`src/rtl/intr_arb.sv`:
```
// intr_arb: PDP-11 bus-request arbiter.
// Picks the highest eligible BR level among the device requests, presents a
// single request plus vector to the CPU and returns the CPU acknowledge to the
// winning device as a one-cycle one-hot pulse.
module intr_arb #(
  parameter int                   NUM_SRC   = 8,
  parameter logic [3*NUM_SRC-1:0] SRC_LEVEL = 24'o44445446
) (
  input  logic                   clk,
  input  logic                   reset,
  input  logic [NUM_SRC-1:0]     irq_in,
  input  logic [8*NUM_SRC-1:0]   vec_in,
  input  logic [2:0]             cpu_ipl,
  input  logic                   interrupt_ack,
  output logic                   interrupt,
  output logic [7:0]             vector,
  output logic [2:0]             int_level,
  output logic [NUM_SRC-1:0]     ack_out
);

  localparam int IDX_W = (NUM_SRC > 1) ? $clog2(NUM_SRC) : 1;

  typedef enum logic [1:0] {
    S_IDLE = 2'd0,
    S_REQ  = 2'd1,
    S_ACK  = 2'd2,
    S_WAIT = 2'd3
  } state_t;

  state_t           r_state;
  logic [IDX_W-1:0] r_win_idx;
  logic [7:0]       r_vector;
  logic [2:0]       r_level;

  state_t           w_state_next;
  logic [IDX_W-1:0] w_win_idx_next;
  logic [7:0]       w_vector_next;
  logic [2:0]       w_level_next;

  logic [NUM_SRC-1:0] w_elig;
  logic [2:0]         w_lvl [NUM_SRC];

  logic               w_any;
  logic [IDX_W-1:0]   w_best_idx;
  logic [2:0]         w_best_lvl;
  logic [7:0]         w_best_vec;

  // Per-source level and eligibility. Level 0 can never beat any IPL, but it
  // is excluded explicitly so the intent is obvious.
  for (genvar gi = 0; gi < NUM_SRC; gi++) begin : g_src
    assign w_lvl[gi]  = SRC_LEVEL[3*gi +: 3];
    assign w_elig[gi] = irq_in[gi] && (w_lvl[gi] != 3'd0) && (w_lvl[gi] > cpu_ipl);
  end

  // Combinational arbitration: highest level wins; scanning upward and only
  // replacing on a strictly higher level keeps ties on the lowest index.
  always_comb begin
    w_any      = 1'b0;
    w_best_idx = '0;
    w_best_lvl = 3'd0;
    w_best_vec = 8'd0;
    for (int i = 0; i < NUM_SRC; i++) begin
      if (w_elig[i] && (!w_any || (w_lvl[i] > w_best_lvl))) begin
        w_any      = 1'b1;
        w_best_idx = IDX_W'(i);
        w_best_lvl = w_lvl[i];
        w_best_vec = vec_in[8*i +: 8];
      end
    end
  end

  // Next-state and output decode. The winner registers only move when a new
  // arbitration result is accepted (IDLE, or REQ without an acknowledge).
  always_comb begin
    w_state_next   = r_state;
    w_win_idx_next = r_win_idx;
    w_vector_next  = r_vector;
    w_level_next   = r_level;
    interrupt      = 1'b0;
    ack_out        = '0;

    case (r_state)
      S_IDLE: begin
        if (w_any) begin
          w_state_next   = S_REQ;
          w_win_idx_next = w_best_idx;
          w_vector_next  = w_best_vec;
          w_level_next   = w_best_lvl;
        end
      end

      S_REQ: begin
        interrupt = 1'b1;
        if (interrupt_ack) begin
          // Acknowledge beats any simultaneous winner change.
          w_state_next = S_ACK;
        end else if (w_any) begin
          w_win_idx_next = w_best_idx;
          w_vector_next  = w_best_vec;
          w_level_next   = w_best_lvl;
        end else begin
          w_state_next = S_IDLE;
        end
      end

      S_ACK: begin
        for (int i = 0; i < NUM_SRC; i++) begin
          if (r_win_idx == IDX_W'(i)) begin
            ack_out[i] = 1'b1;
          end
        end
        w_state_next = S_WAIT;
      end

      S_WAIT: begin
        // Holdoff cycle giving the device time to drop its request.
        w_state_next = S_IDLE;
      end

      default: begin
        w_state_next = S_IDLE;
      end
    endcase
  end

  // State and latched-winner registers with synchronous reset.
  always_ff @(posedge clk) begin
    if (reset) begin
      r_state   <= S_IDLE;
      r_win_idx <= '0;
      r_vector  <= 8'd0;
      r_level   <= 3'd0;
    end else begin
      r_state   <= w_state_next;
      r_win_idx <= w_win_idx_next;
      r_vector  <= w_vector_next;
      r_level   <= w_level_next;
    end
  end

  assign vector    = r_vector;
  assign int_level = r_level;

endmodule

```
`config.mk`:
```
export PLATFORM = asap7
export DESIGN_NAME = intr_arb
export DESIGN_NICKNAME = d
export VERILOG_FILES = /design/src/rtl/intr_arb.sv
export SDC_FILE = /design/constraint.sdc
export NUM_CORES = 1
export LEC_CHECK = 0
export BUFFER_PORTS_ARGS = -buffer_cell BUFx4_ASAP7_75t_R
export CAP_MARGIN = 20
export CORE_UTILIZATION = 42
export CORNER = WC
export DETAILED_ROUTE_END_ITERATION = 10
export GPL_ROUTABILITY_DRIVEN = 0
export PLACE_DENSITY_LB_ADDON = 0.05
export SLEW_MARGIN = 20
export SYNTH_ARGS = -nofsm -noshare
export SYNTH_HDL_FRONTEND = slang
export SYNTH_SLANG_ARGS = --single-unit
```
`constraint.sdc`:
```
# times in ps, capacitances in fF
create_clock -name clk -period 400 [get_ports clk]
set_input_delay 40 -clock clk [delete_from_list [all_inputs] [get_ports clk]]
set_output_delay 40 -clock clk [all_outputs]
set_load 1 [all_outputs]
```
==> impl_metrics.ini, run 1 <==
[worst_setup_path]
crit_path_max_fanout = 4
crit_arrival_ps = 346
required_ps = 360
start_kind = register
worstSetupPathType = reg2out
crit_path_end_kind = output pin

[sta]
max_freq_mhz = 2590
worst_slew_pin_slew_ps = 108
min_period_ps = 386
setup_viol = 0
rsz0062_at_grt = false
maxSlewHeadroom_pct = 66.3
drv_slew = 0
final-hold-violation-count = 0
fin_crit_sh_pct = 96.4
tns_ps = 0
skew_ps = 5.01

[global_route]
grt_max_degree = 20
grt_remaining_overflow = 0
grt_first_pass_wirelength_um = 915
grt_usage_pct = 7.98
grt_pass1_vias = 2197

[power]
p_per_area_nw_per_um2 = 3900
p_leak_nw = 436
irDropWorstVdd_uv = 917
power_mw = 0.136

[yosys]
async_flop_share_pct = 0
synth_top_area_share_pct = 20.1
seq_area_frac_synth_pct = 20.1
synth_top_cells_by_count = 38 x NAND2x1, 33 x INVx1, 16 x DFFHQNx1, 11 x OA21x2, 10 x AND3x1
yosys_most_used_dff = DFFHQNx1
netlist_area_um2 = 23.2
netlist-cell-type-count = 33
synth_warnings = 1
synth.most_common_cell = NAND2x1
syn_area_per_cell_um2 = 0.114
synth_nets = 282
synth_top_cell_by_area = DFFHQNx1
yosys-top-cells-area = DFFHQNx1 20%, NAND2x1 14%, INVx1 6.2%, OA222x2 6.0%, AO222x2 5.3%
syn_inst = 204
ys_seq_elements = 16

[worst_hold_path]
min_path_type = in2reg

[route]
avgRoutedWirePerCell_um = 1.61
drt-initial-drc-count = 58
dr.pass1.iters = 4
postRouteAntennaNets = 0
via_per_inst = 6.16
vias = 2219
routed_wl_um = 580
drcViolationCount = 0

[die]
die_h_um = 9.44
ios = 98
initial_core_util_pct = 43.1
die_area_um2 = 89.1
core_area_um2 = 53.9
fp.dieW_um = 9.44
rows = 27

[cts]
clock_latency_ps = 64
clock_path_buffers = 2
cts.sinks = 16
tritoncts = built
cts_root_buf = BUFx2
clkTransAtPathRegs_ps = 45
cts-buffers-inserted = 3
cts_max_level = 1

[outcome]
run_status = finished, final reports clean

[run]
cap_violations = 0

[placement]
place_inst = 353
port_buffers = 97
dp_hpwl_um = 513
dpl_cell_area_um2 = 34.2

[finish]
nNetsFinal = 385
num_antenna_cells = 0
instances_no_fill = 360
final_cell_area_um2 = 34.8
area_growth_pct = 49.9
nFillCells = 335
drive_gt1_share_pct = 56.9
## state kept, by name, indices dropped and copies added, names as in the netlist
register / count
int_level: 3
r_state: 2
r_win_idx: 3
vector: 8
## layout by cell type (no fill, tap or decap), types with 2 or more instances in the layout
master	synthesis	layout
AOI211x1	2	2
OR3x1	8	8
BUFx6f	4	2
AND2x2	6	6
OR4x1	3	3
DFFHQNx1	16	16
AND4x1	4	4
NOR2x1	5	5
AOI221x1	2	2
BUFx4	0	97
OAI21x1	3	3
AO22x1	2	2
OA222x2	8	8
AO221x1	3	3
OA21x2	11	11
AND3x1	10	9
AO222x2	7	7
BUFx2	4	18
AND4x2	2	2
BUFx3	9	3
AO221x2	4	4
OA211x2	9	9
INVx1	33	32
NAND2x1	38	38
## critical path, cell delays in order, from the launching register on
cell and delay [ps]:
DFFHQNx1 93, INVx1 29, BUFx3 35, AND3x2 49, AND3x1 39, BUFx4 36
## final timing paths
check,start,to,slack (ps),depth (start not counted)
max reg2reg,r_state[1],vector[3],16,7
max,r_state[1],ack_out[2],14,5
min,interrupt_ack,r_state[0],12,3
min reg2reg,int_level[2],int_level[2],77,1
## report_power, final
part           total, mW  internal [mW]  switching, mW  leakage [nW]
Combinational     0.0665         0.0416         0.0245           385
Clock             0.0214        0.00956         0.0118          4.71
Sequential        0.0480         0.0440        0.00404          45.4
## layout make-up
type,count,area [um^2],share of cell area [%]
Tap cell,54,1.57,4.52
Clock buffer,4,0.335,0.963
Sequential cell,16,4.67,13.4
Multi-Input combinational cell,136,15.3,43.8
Timing Repair Buffer,117,11.5,33.2
Inverter,33,1.46,4.19
## cells by family (layout without fill, tap and decap cells)
family,count (synthesis),after routing,synth area share (%)
flip-flops,16,16,20.1
AO/OA/AOI/OAI,56,56,33.6
buffers and inverters,52,154,14.4
AND/OR/NAND/NOR,80,80,31.9
## repair_timing
| item | 4_1_cts | 5_1_grt |
|---|---|---|
| gates resized for setup | 0 | 2 |
| hold buffers | 1 | 0 |
| setup buffers | 1 | 1 |
| endpoints found under the hold margin | 4 | 0 |
| endpoints found under the setup margin | 4 | 4 |
## metal layers
metal	part of all wire, %	vias to the layer above	routed length [um]	GRT usage, %
M1	-	943	-	-
M2	35	1074	203	15.7
M3	42	145	245	14.0
M4	12	57	70	4.02
M5	11	0	61	5.85
M6	0	0	0	0
M7	0	-	0	0
## through the flow
step	worst slack, ps	hold slack, ps	utilization [%]
global placement	2.42	72.0	63.5
detailed placement	2.19	72.1	63.5
finish	14.4	12.2	64.6
CTS	7.14	12.8	64.4
global route	1.47	10.3	64.6
floorplan	2.22	31.3	-
No activity file was read; power rests on OpenSTA's default activity.
==> run 2, diff against run 1 <==
--- a/config.mk
+++ b/config.mk
@@ -5,11 +5,12 @@
 export SDC_FILE = /design/constraint.sdc
 export NUM_CORES = 1
 export LEC_CHECK = 0
-export BUFFER_PORTS_ARGS = -buffer_cell BUFx4_ASAP7_75t_R
 export CAP_MARGIN = 20
-export CORE_UTILIZATION = 42
+export CORE_UTILIZATION = 57
 export CORNER = WC
+export CTS_CLUSTER_SIZE = 40
 export DETAILED_ROUTE_END_ITERATION = 10
+export DONT_BUFFER_PORTS = 1
 export GPL_ROUTABILITY_DRIVEN = 0
 export PLACE_DENSITY_LB_ADDON = 0.05
 export SLEW_MARGIN = 20
==> impl_metrics.ini, run 2 (synthesized netlist as in run 1, its figures left out) <==
[route]
dr.pass1.iters = 4
route.m4.wl_um = 81
wl_m3_um = 222
avgRoutedWirePerCell_um = 2.16
postRouteAntennaNets = 0
wl_m2_um = 167
routed_wl_um = 528
drt-initial-drc-count = 49
vias = 1854
via_per_inst = 7.57
drcViolationCount = 0

[worst_setup_path]
crit_buf_inv = 2
cp_slowest_stage_delay_ps = 106
crit_path_max_fanout = 5
crit_arrival_ps = 346
crit_family = flip-flops
required_ps = 360
r2r_slack_ps = 29
crit_path_end_kind = output pin
cp_slowest_cell = DFFHQNx1
crit_top_cell = AND3x1
start_kind = register
path_cells = INVx1, BUFx2, AND3x1, AND3x1
worstSetupPathType = reg2out

[finish]
nFillCells = 227
final_common_cell = NAND2x1
largest_reg_flops = 8
final_cell_area_um2 = 23.8
num_antenna_cells = 0
drive_gt1_share_pct = 33.2
nNetsFinal = 278
area_growth_pct = 2.57
final_cell_mix = 38 x NAND2x1, 32 x INVx1, 16 x DFFHQNx1

[cts]
clock_latency_ps = 63
hold_buffers = 6
cts_max_level = 1
cts_resized = 0
clkTransAtPathRegs_ps = 42
cts-buffers-inserted = 3
cts_root_buf = BUFx2
cts.sinks = 16
post-cts-setup-buffers = 0
tritoncts = built
clock_path_buffers = 2

[power]
p_sw_mw = 0.0335
sequentialPowerShare_pct = 44.3
power.share.clock_pct = 19.2
p_int_mw = 0.0753
p_sw_share_pct = 30.7
p_leak_nw = 227
irDropWorstVdd_uv = 1460
p_per_area_nw_per_um2 = 4570
combinationalPowerShare_pct = 36.5

[placement]
dpl_cell_area_um2 = 23.1
port_buffers = 0
dp_slack_ps = 34.4
dp_hpwl_um = 451

[sta]
tns_ps = 0
rsz0062_at_grt = false
worst_slew_pin_slew_ps = 106
skew_ps = 4.35
min_period_ps = 386
maxSlewHeadroom_pct = 67.0
setup_viol = 0
max_freq_mhz = 2590
fin_crit_sh_pct = 96.6
hold_ws_ps = 5.55
final-hold-violation-count = 0
drv_slew = 0
layout_setup_ws_ps = 13.7

[global_route]
grt_max_degree = 32
grt_first_pass_wirelength_um = 823
grt_remaining_overflow = 0
grt_usage_pct = 9.27
grt_pass1_vias = 1855

[die]
die_h_um = 8.39
die_area_um2 = 70.3
initial_core_util_pct = 59.2
core_area_um2 = 39.2
ios = 98
fp.dieW_um = 8.39
rows = 23

[outcome]
run_status = finished, final reports clean

[run]
cap_violations = 0

[worst_hold_path]
min_path_type = in2reg
==> run 2: cell count changes in the layout (fill, tap and decap cells not counted) <==
cell	before	now
AND3x2	1	0
AND3x1	9	10
BUFx4	97	0
BUFx6f	2	1
BUFx2	18	12
BUFx3	3	0
==> run 2: stage by stage <==
step,cells,util [%],power [mW]
CTS,245,60.8,0.110
global placement,235,58.8,0.0873
detailed placement,235,58.8,0.0881
global route,245,60.8,0.113
floorplan,204,-,0.0922
finish,245,60.8,0.109
==> run 2: layout make-up <==
type | count | area, um^2 | share of cell area, %
clock buffers | 4 | 0.335 | 1.41
flip-flops and latches | 16 | 4.67 | 19.6
well taps | 46 | 1.34 | 5.63
multi-input cells | 136 | 15.2 | 63.9
repair buffers | 10 | 0.802 | 3.36
inverters | 33 | 1.46 | 6.12
==> run 2: power by group through the flow <==
stage          Combinational (mW)  Sequential, mW  Clock (mW)
2_1_floorplan              0.0428          0.0493           0
3_3_place_gp               0.0377          0.0496           0
3_5_place_dp               0.0385          0.0497           0
4_1_cts                    0.0400          0.0482      0.0215
5_1_grt                    0.0421          0.0486      0.0225
6_report                   0.0398          0.0482      0.0209
==> run 2: worst paths after layout <==
kind | cells past startpoint | start | to
setup reg to reg | 8 | r_state[0] | vector[1]
setup / recovery | 4 | r_state[1] | ack_out[1]
hold reg to reg | 1 | vector[1] | vector[1]
hold / removal | 3 | interrupt_ack | r_state[0]
==> run 2: routing by layer <==
metal / vias to the layer above / track usage [%] / part of all wire [%]
M7: - / 0 / 0
M6: 0 / 0 / 0.19
M5: 2 / 6.62 / 11
M4: 56 / 5.46 / 15
M3: 163 / 16.4 / 42
M2: 904 / 17.8 / 32
M1: 729 / - / -
==> run 2: worst register-to-register path: stages, from the launching register on <==
cell and delay (ps):
DFFHQNx1 92, INVx2 27, AND3x1 47, NOR2x1 30, OAI21x1 20, BUFx6f 48, AOI221x1 30, BUFx2 37
AOI221x1 22
==> run 3, diff against run 2 <==
--- a/config.mk
+++ b/config.mk
@@ -5,8 +5,9 @@
 export SDC_FILE = /design/constraint.sdc
 export NUM_CORES = 1
 export LEC_CHECK = 0
+export ABC_AREA = 1
 export CAP_MARGIN = 20
-export CORE_UTILIZATION = 57
+export CORE_UTILIZATION = 58
 export CORNER = WC
 export CTS_CLUSTER_SIZE = 40
 export DETAILED_ROUTE_END_ITERATION = 10
==> impl_metrics.ini, run 3 <==
[outcome]
run_status = finished, final reports clean

[sta]
layout_setup_ws_ps = 18.4
maxSlewHeadroom_pct = 36.3
hold_ws_ps = 5.84
max_freq_mhz = 2620
final-hold-violation-count = 0
fin_crit_sh_pct = 95.4
rsz0062_at_grt = false
drv_slew = 0
worst_slew_pin_slew_ps = 204
min_period_ps = 382
skew_ps = 5.15
setup_viol = 0

[worst_setup_path]
required_ps = 360
cp_slowest_cell = DFFHQNx1
r2r_slack_ps = 29
crit_arrival_ps = 342
crit_path_end_kind = output pin
worstSetupPathType = reg2out
path_cells = INVx1, BUFx2, AND3x1, AND3x1
crit_family = simple AND/OR/NAND/NOR gates
crit_buf_inv = 2
cp_slowest_stage_delay_ps = 100
start_kind = register
crit_path_max_fanout = 5
crit_top_cell = AND3x1

[yosys]
netlist_area_um2 = 28.9
ys_seq_elements = 16
syn_area_per_cell_um2 = 0.111
seq_area_frac_synth_pct = 16.2
synth_top_cell_by_area = DFFHQNx1
synth_nets = 337
syn_inst = 259
netlist-cell-type-count = 30
async_flop_share_pct = 0
yosys-top-cells-area = DFFHQNx1 16%, NAND2x1 14%, NAND3x1 13%, NOR2x1 9.1%, OAI21x1 8.9%
synth_top_cells_by_count = 47 x NAND2x1, 45 x INVx1, 30 x NOR2x1, 24 x NAND3x1, 22 x OAI21x1
synth_top_area_share_pct = 16.2
synth.most_common_cell = NAND2x1
yosys_most_used_dff = DFFHQNx1
synth_warnings = 1

[power]
p_sw_mw = 0.0475
power_mw = 0.119
p_int_mw = 0.0717
irDropWorstVdd_uv = 971
combinationalPowerShare_pct = 47.5
p_sw_share_pct = 39.8
sequentialPowerShare_pct = 38.3
power.share.clock_pct = 14.2
p_leak_nw = 298
p_per_area_nw_per_um2 = 3820

[finish]
final_cell_mix = 47 x NAND2x1, 45 x INVx1, 30 x NOR2x1
area_growth_pct = 8.28
final_common_cell = NAND2x1
instances_no_fill = 327
num_antenna_cells = 0
drive_gt1_share_pct = 19.5
largest_reg_flops = 8
nNetsFinal = 357
final_cell_area_um2 = 31.3
regArea_um2 = 4.67
nFillCells = 298
multiInputGateArea_um2 = 20.9

[cts]
cts_max_level = 1
clock_path_buffers = 2
post-cts-setup-buffers = 0
tritoncts = built
cts-buffers-inserted = 3
clock_latency_ps = 63
cts_root_buf = BUFx2
clkTransAtPathRegs_ps = 42
cts.sinks = 16

[die]
die_area_um2 = 82.0
core_area_um2 = 47.4
rows = 25
fp.dieW_um = 9.06
initial_core_util_pct = 60.9
ios = 98
die_h_um = 9.06

[global_route]
grt_first_pass_wirelength_um = 865
grt_pass1_vias = 2122
grt_max_degree = 15
grt_remaining_overflow = 0
grt_usage_pct = 8.37

[route]
dr.pass1.iters = 3
route.m4.wl_um = 85
drcViolationCount = 0
wl_m2_um = 168
drt-initial-drc-count = 3
vias = 1969
postRouteAntennaNets = 0
wl_m3_um = 200
routed_wl_um = 513
via_per_inst = 6.02
avgRoutedWirePerCell_um = 1.57

[worst_hold_path]
min_path_type = in2reg

[placement]
place_inst = 314
port_buffers = 0
dpl_cell_area_um2 = 30.3
dp_hpwl_um = 473
dp_slack_ps = -31.7

[run]
cap_violations = 0
==> run 3: cell types whose count changed in the layout (fill, tap and decap cells not counted), moves of 6 or more <==
cell,delta
OA222x2,-8
OR3x1,-7
OR2x2,+6
NOR2x1,+25
INVx1,+13
AO222x2,-7
NAND3x1,+24
NOR3x1,+8
NAND2x1,+9
OA211x2,-8
BUFx2,+10
OAI21x1,+19
OA21x2,-7
AOI21x1,+13
==> run 3: path summary, 6_finish.rpt <==
kind | from | to | depth (start not counted)
max | r_state[1] | ack_out[3] | 4
min | vec_in[57] | vector[1] | 4
max reg2reg | r_state[0] | int_level[0] | 9
min reg2reg | int_level[1] | int_level[1] | 3
==> run 3: stage by stage <==
step,utilization [%],setup TNS [ps]
2_1_floorplan,-,-1293
3_3_place_gp,64.0,-99.2
3_5_place_dp,64.0,-128
4_1_cts,66.0,0
5_1_grt,66.0,0
6_report,66.0,0
==> run 3: what timing repair did <==
item,CTS,global route
hold endpoints to repair,11,0
resized for setup,0,0
hold buffers,10,0
==> run 3: power by group through the flow <==
stage / clock network [mW] / logic (mW) / registers [mW]
after floorplan: 0 / 0.0528 / 0.0471
after global placement: 0 / 0.0554 / 0.0472
after detailed placement: 0 / 0.0558 / 0.0472
after CTS: 0.0174 / 0.0574 / 0.0457
after global routing: 0.0187 / 0.0605 / 0.0459
final: 0.0169 / 0.0567 / 0.0457
==> run 3: area by class of cell <==
type | count | share of cell area [%]
Inverter | 49 | 7.37
Multi-Input combinational cell | 187 | 66.8
Clock buffer | 3 | 0.700
Timing Repair Buffer | 22 | 5.55
Sequential cell | 16 | 14.9
Tap cell | 50 | 4.66
==> run 3: kinds of logic (layout without fill, tap and decap cells) <==
kind of cell | after synthesis | after routing | synth area share (%)
simple gates | 142 | 142 | 54.5
flops | 16 | 16 | 16.2
compound gates | 45 | 45 | 17.8
buf+inv | 56 | 74 | 11.5
==> run 3: worst register-to-register path, delay by kind of cell (launching register included) <==
family                 cells  stage delay, ps
buffers and inverters      4             130
and+or+nand+nor            3              97
DFF                        1              88
AOI/OAI and AO/OA          2              43
==> run 3: routing by layer <==
layer  global-route usage (%)  up-vias  part of all wire (%)
M1                          -      849                     -
M2                       14.9      948                    33
M3                       14.6      126                    39
M4                       6.31       46                    17
M5                       5.84        0                    11
M6                          0        0                     0
M7                          0        -                     0
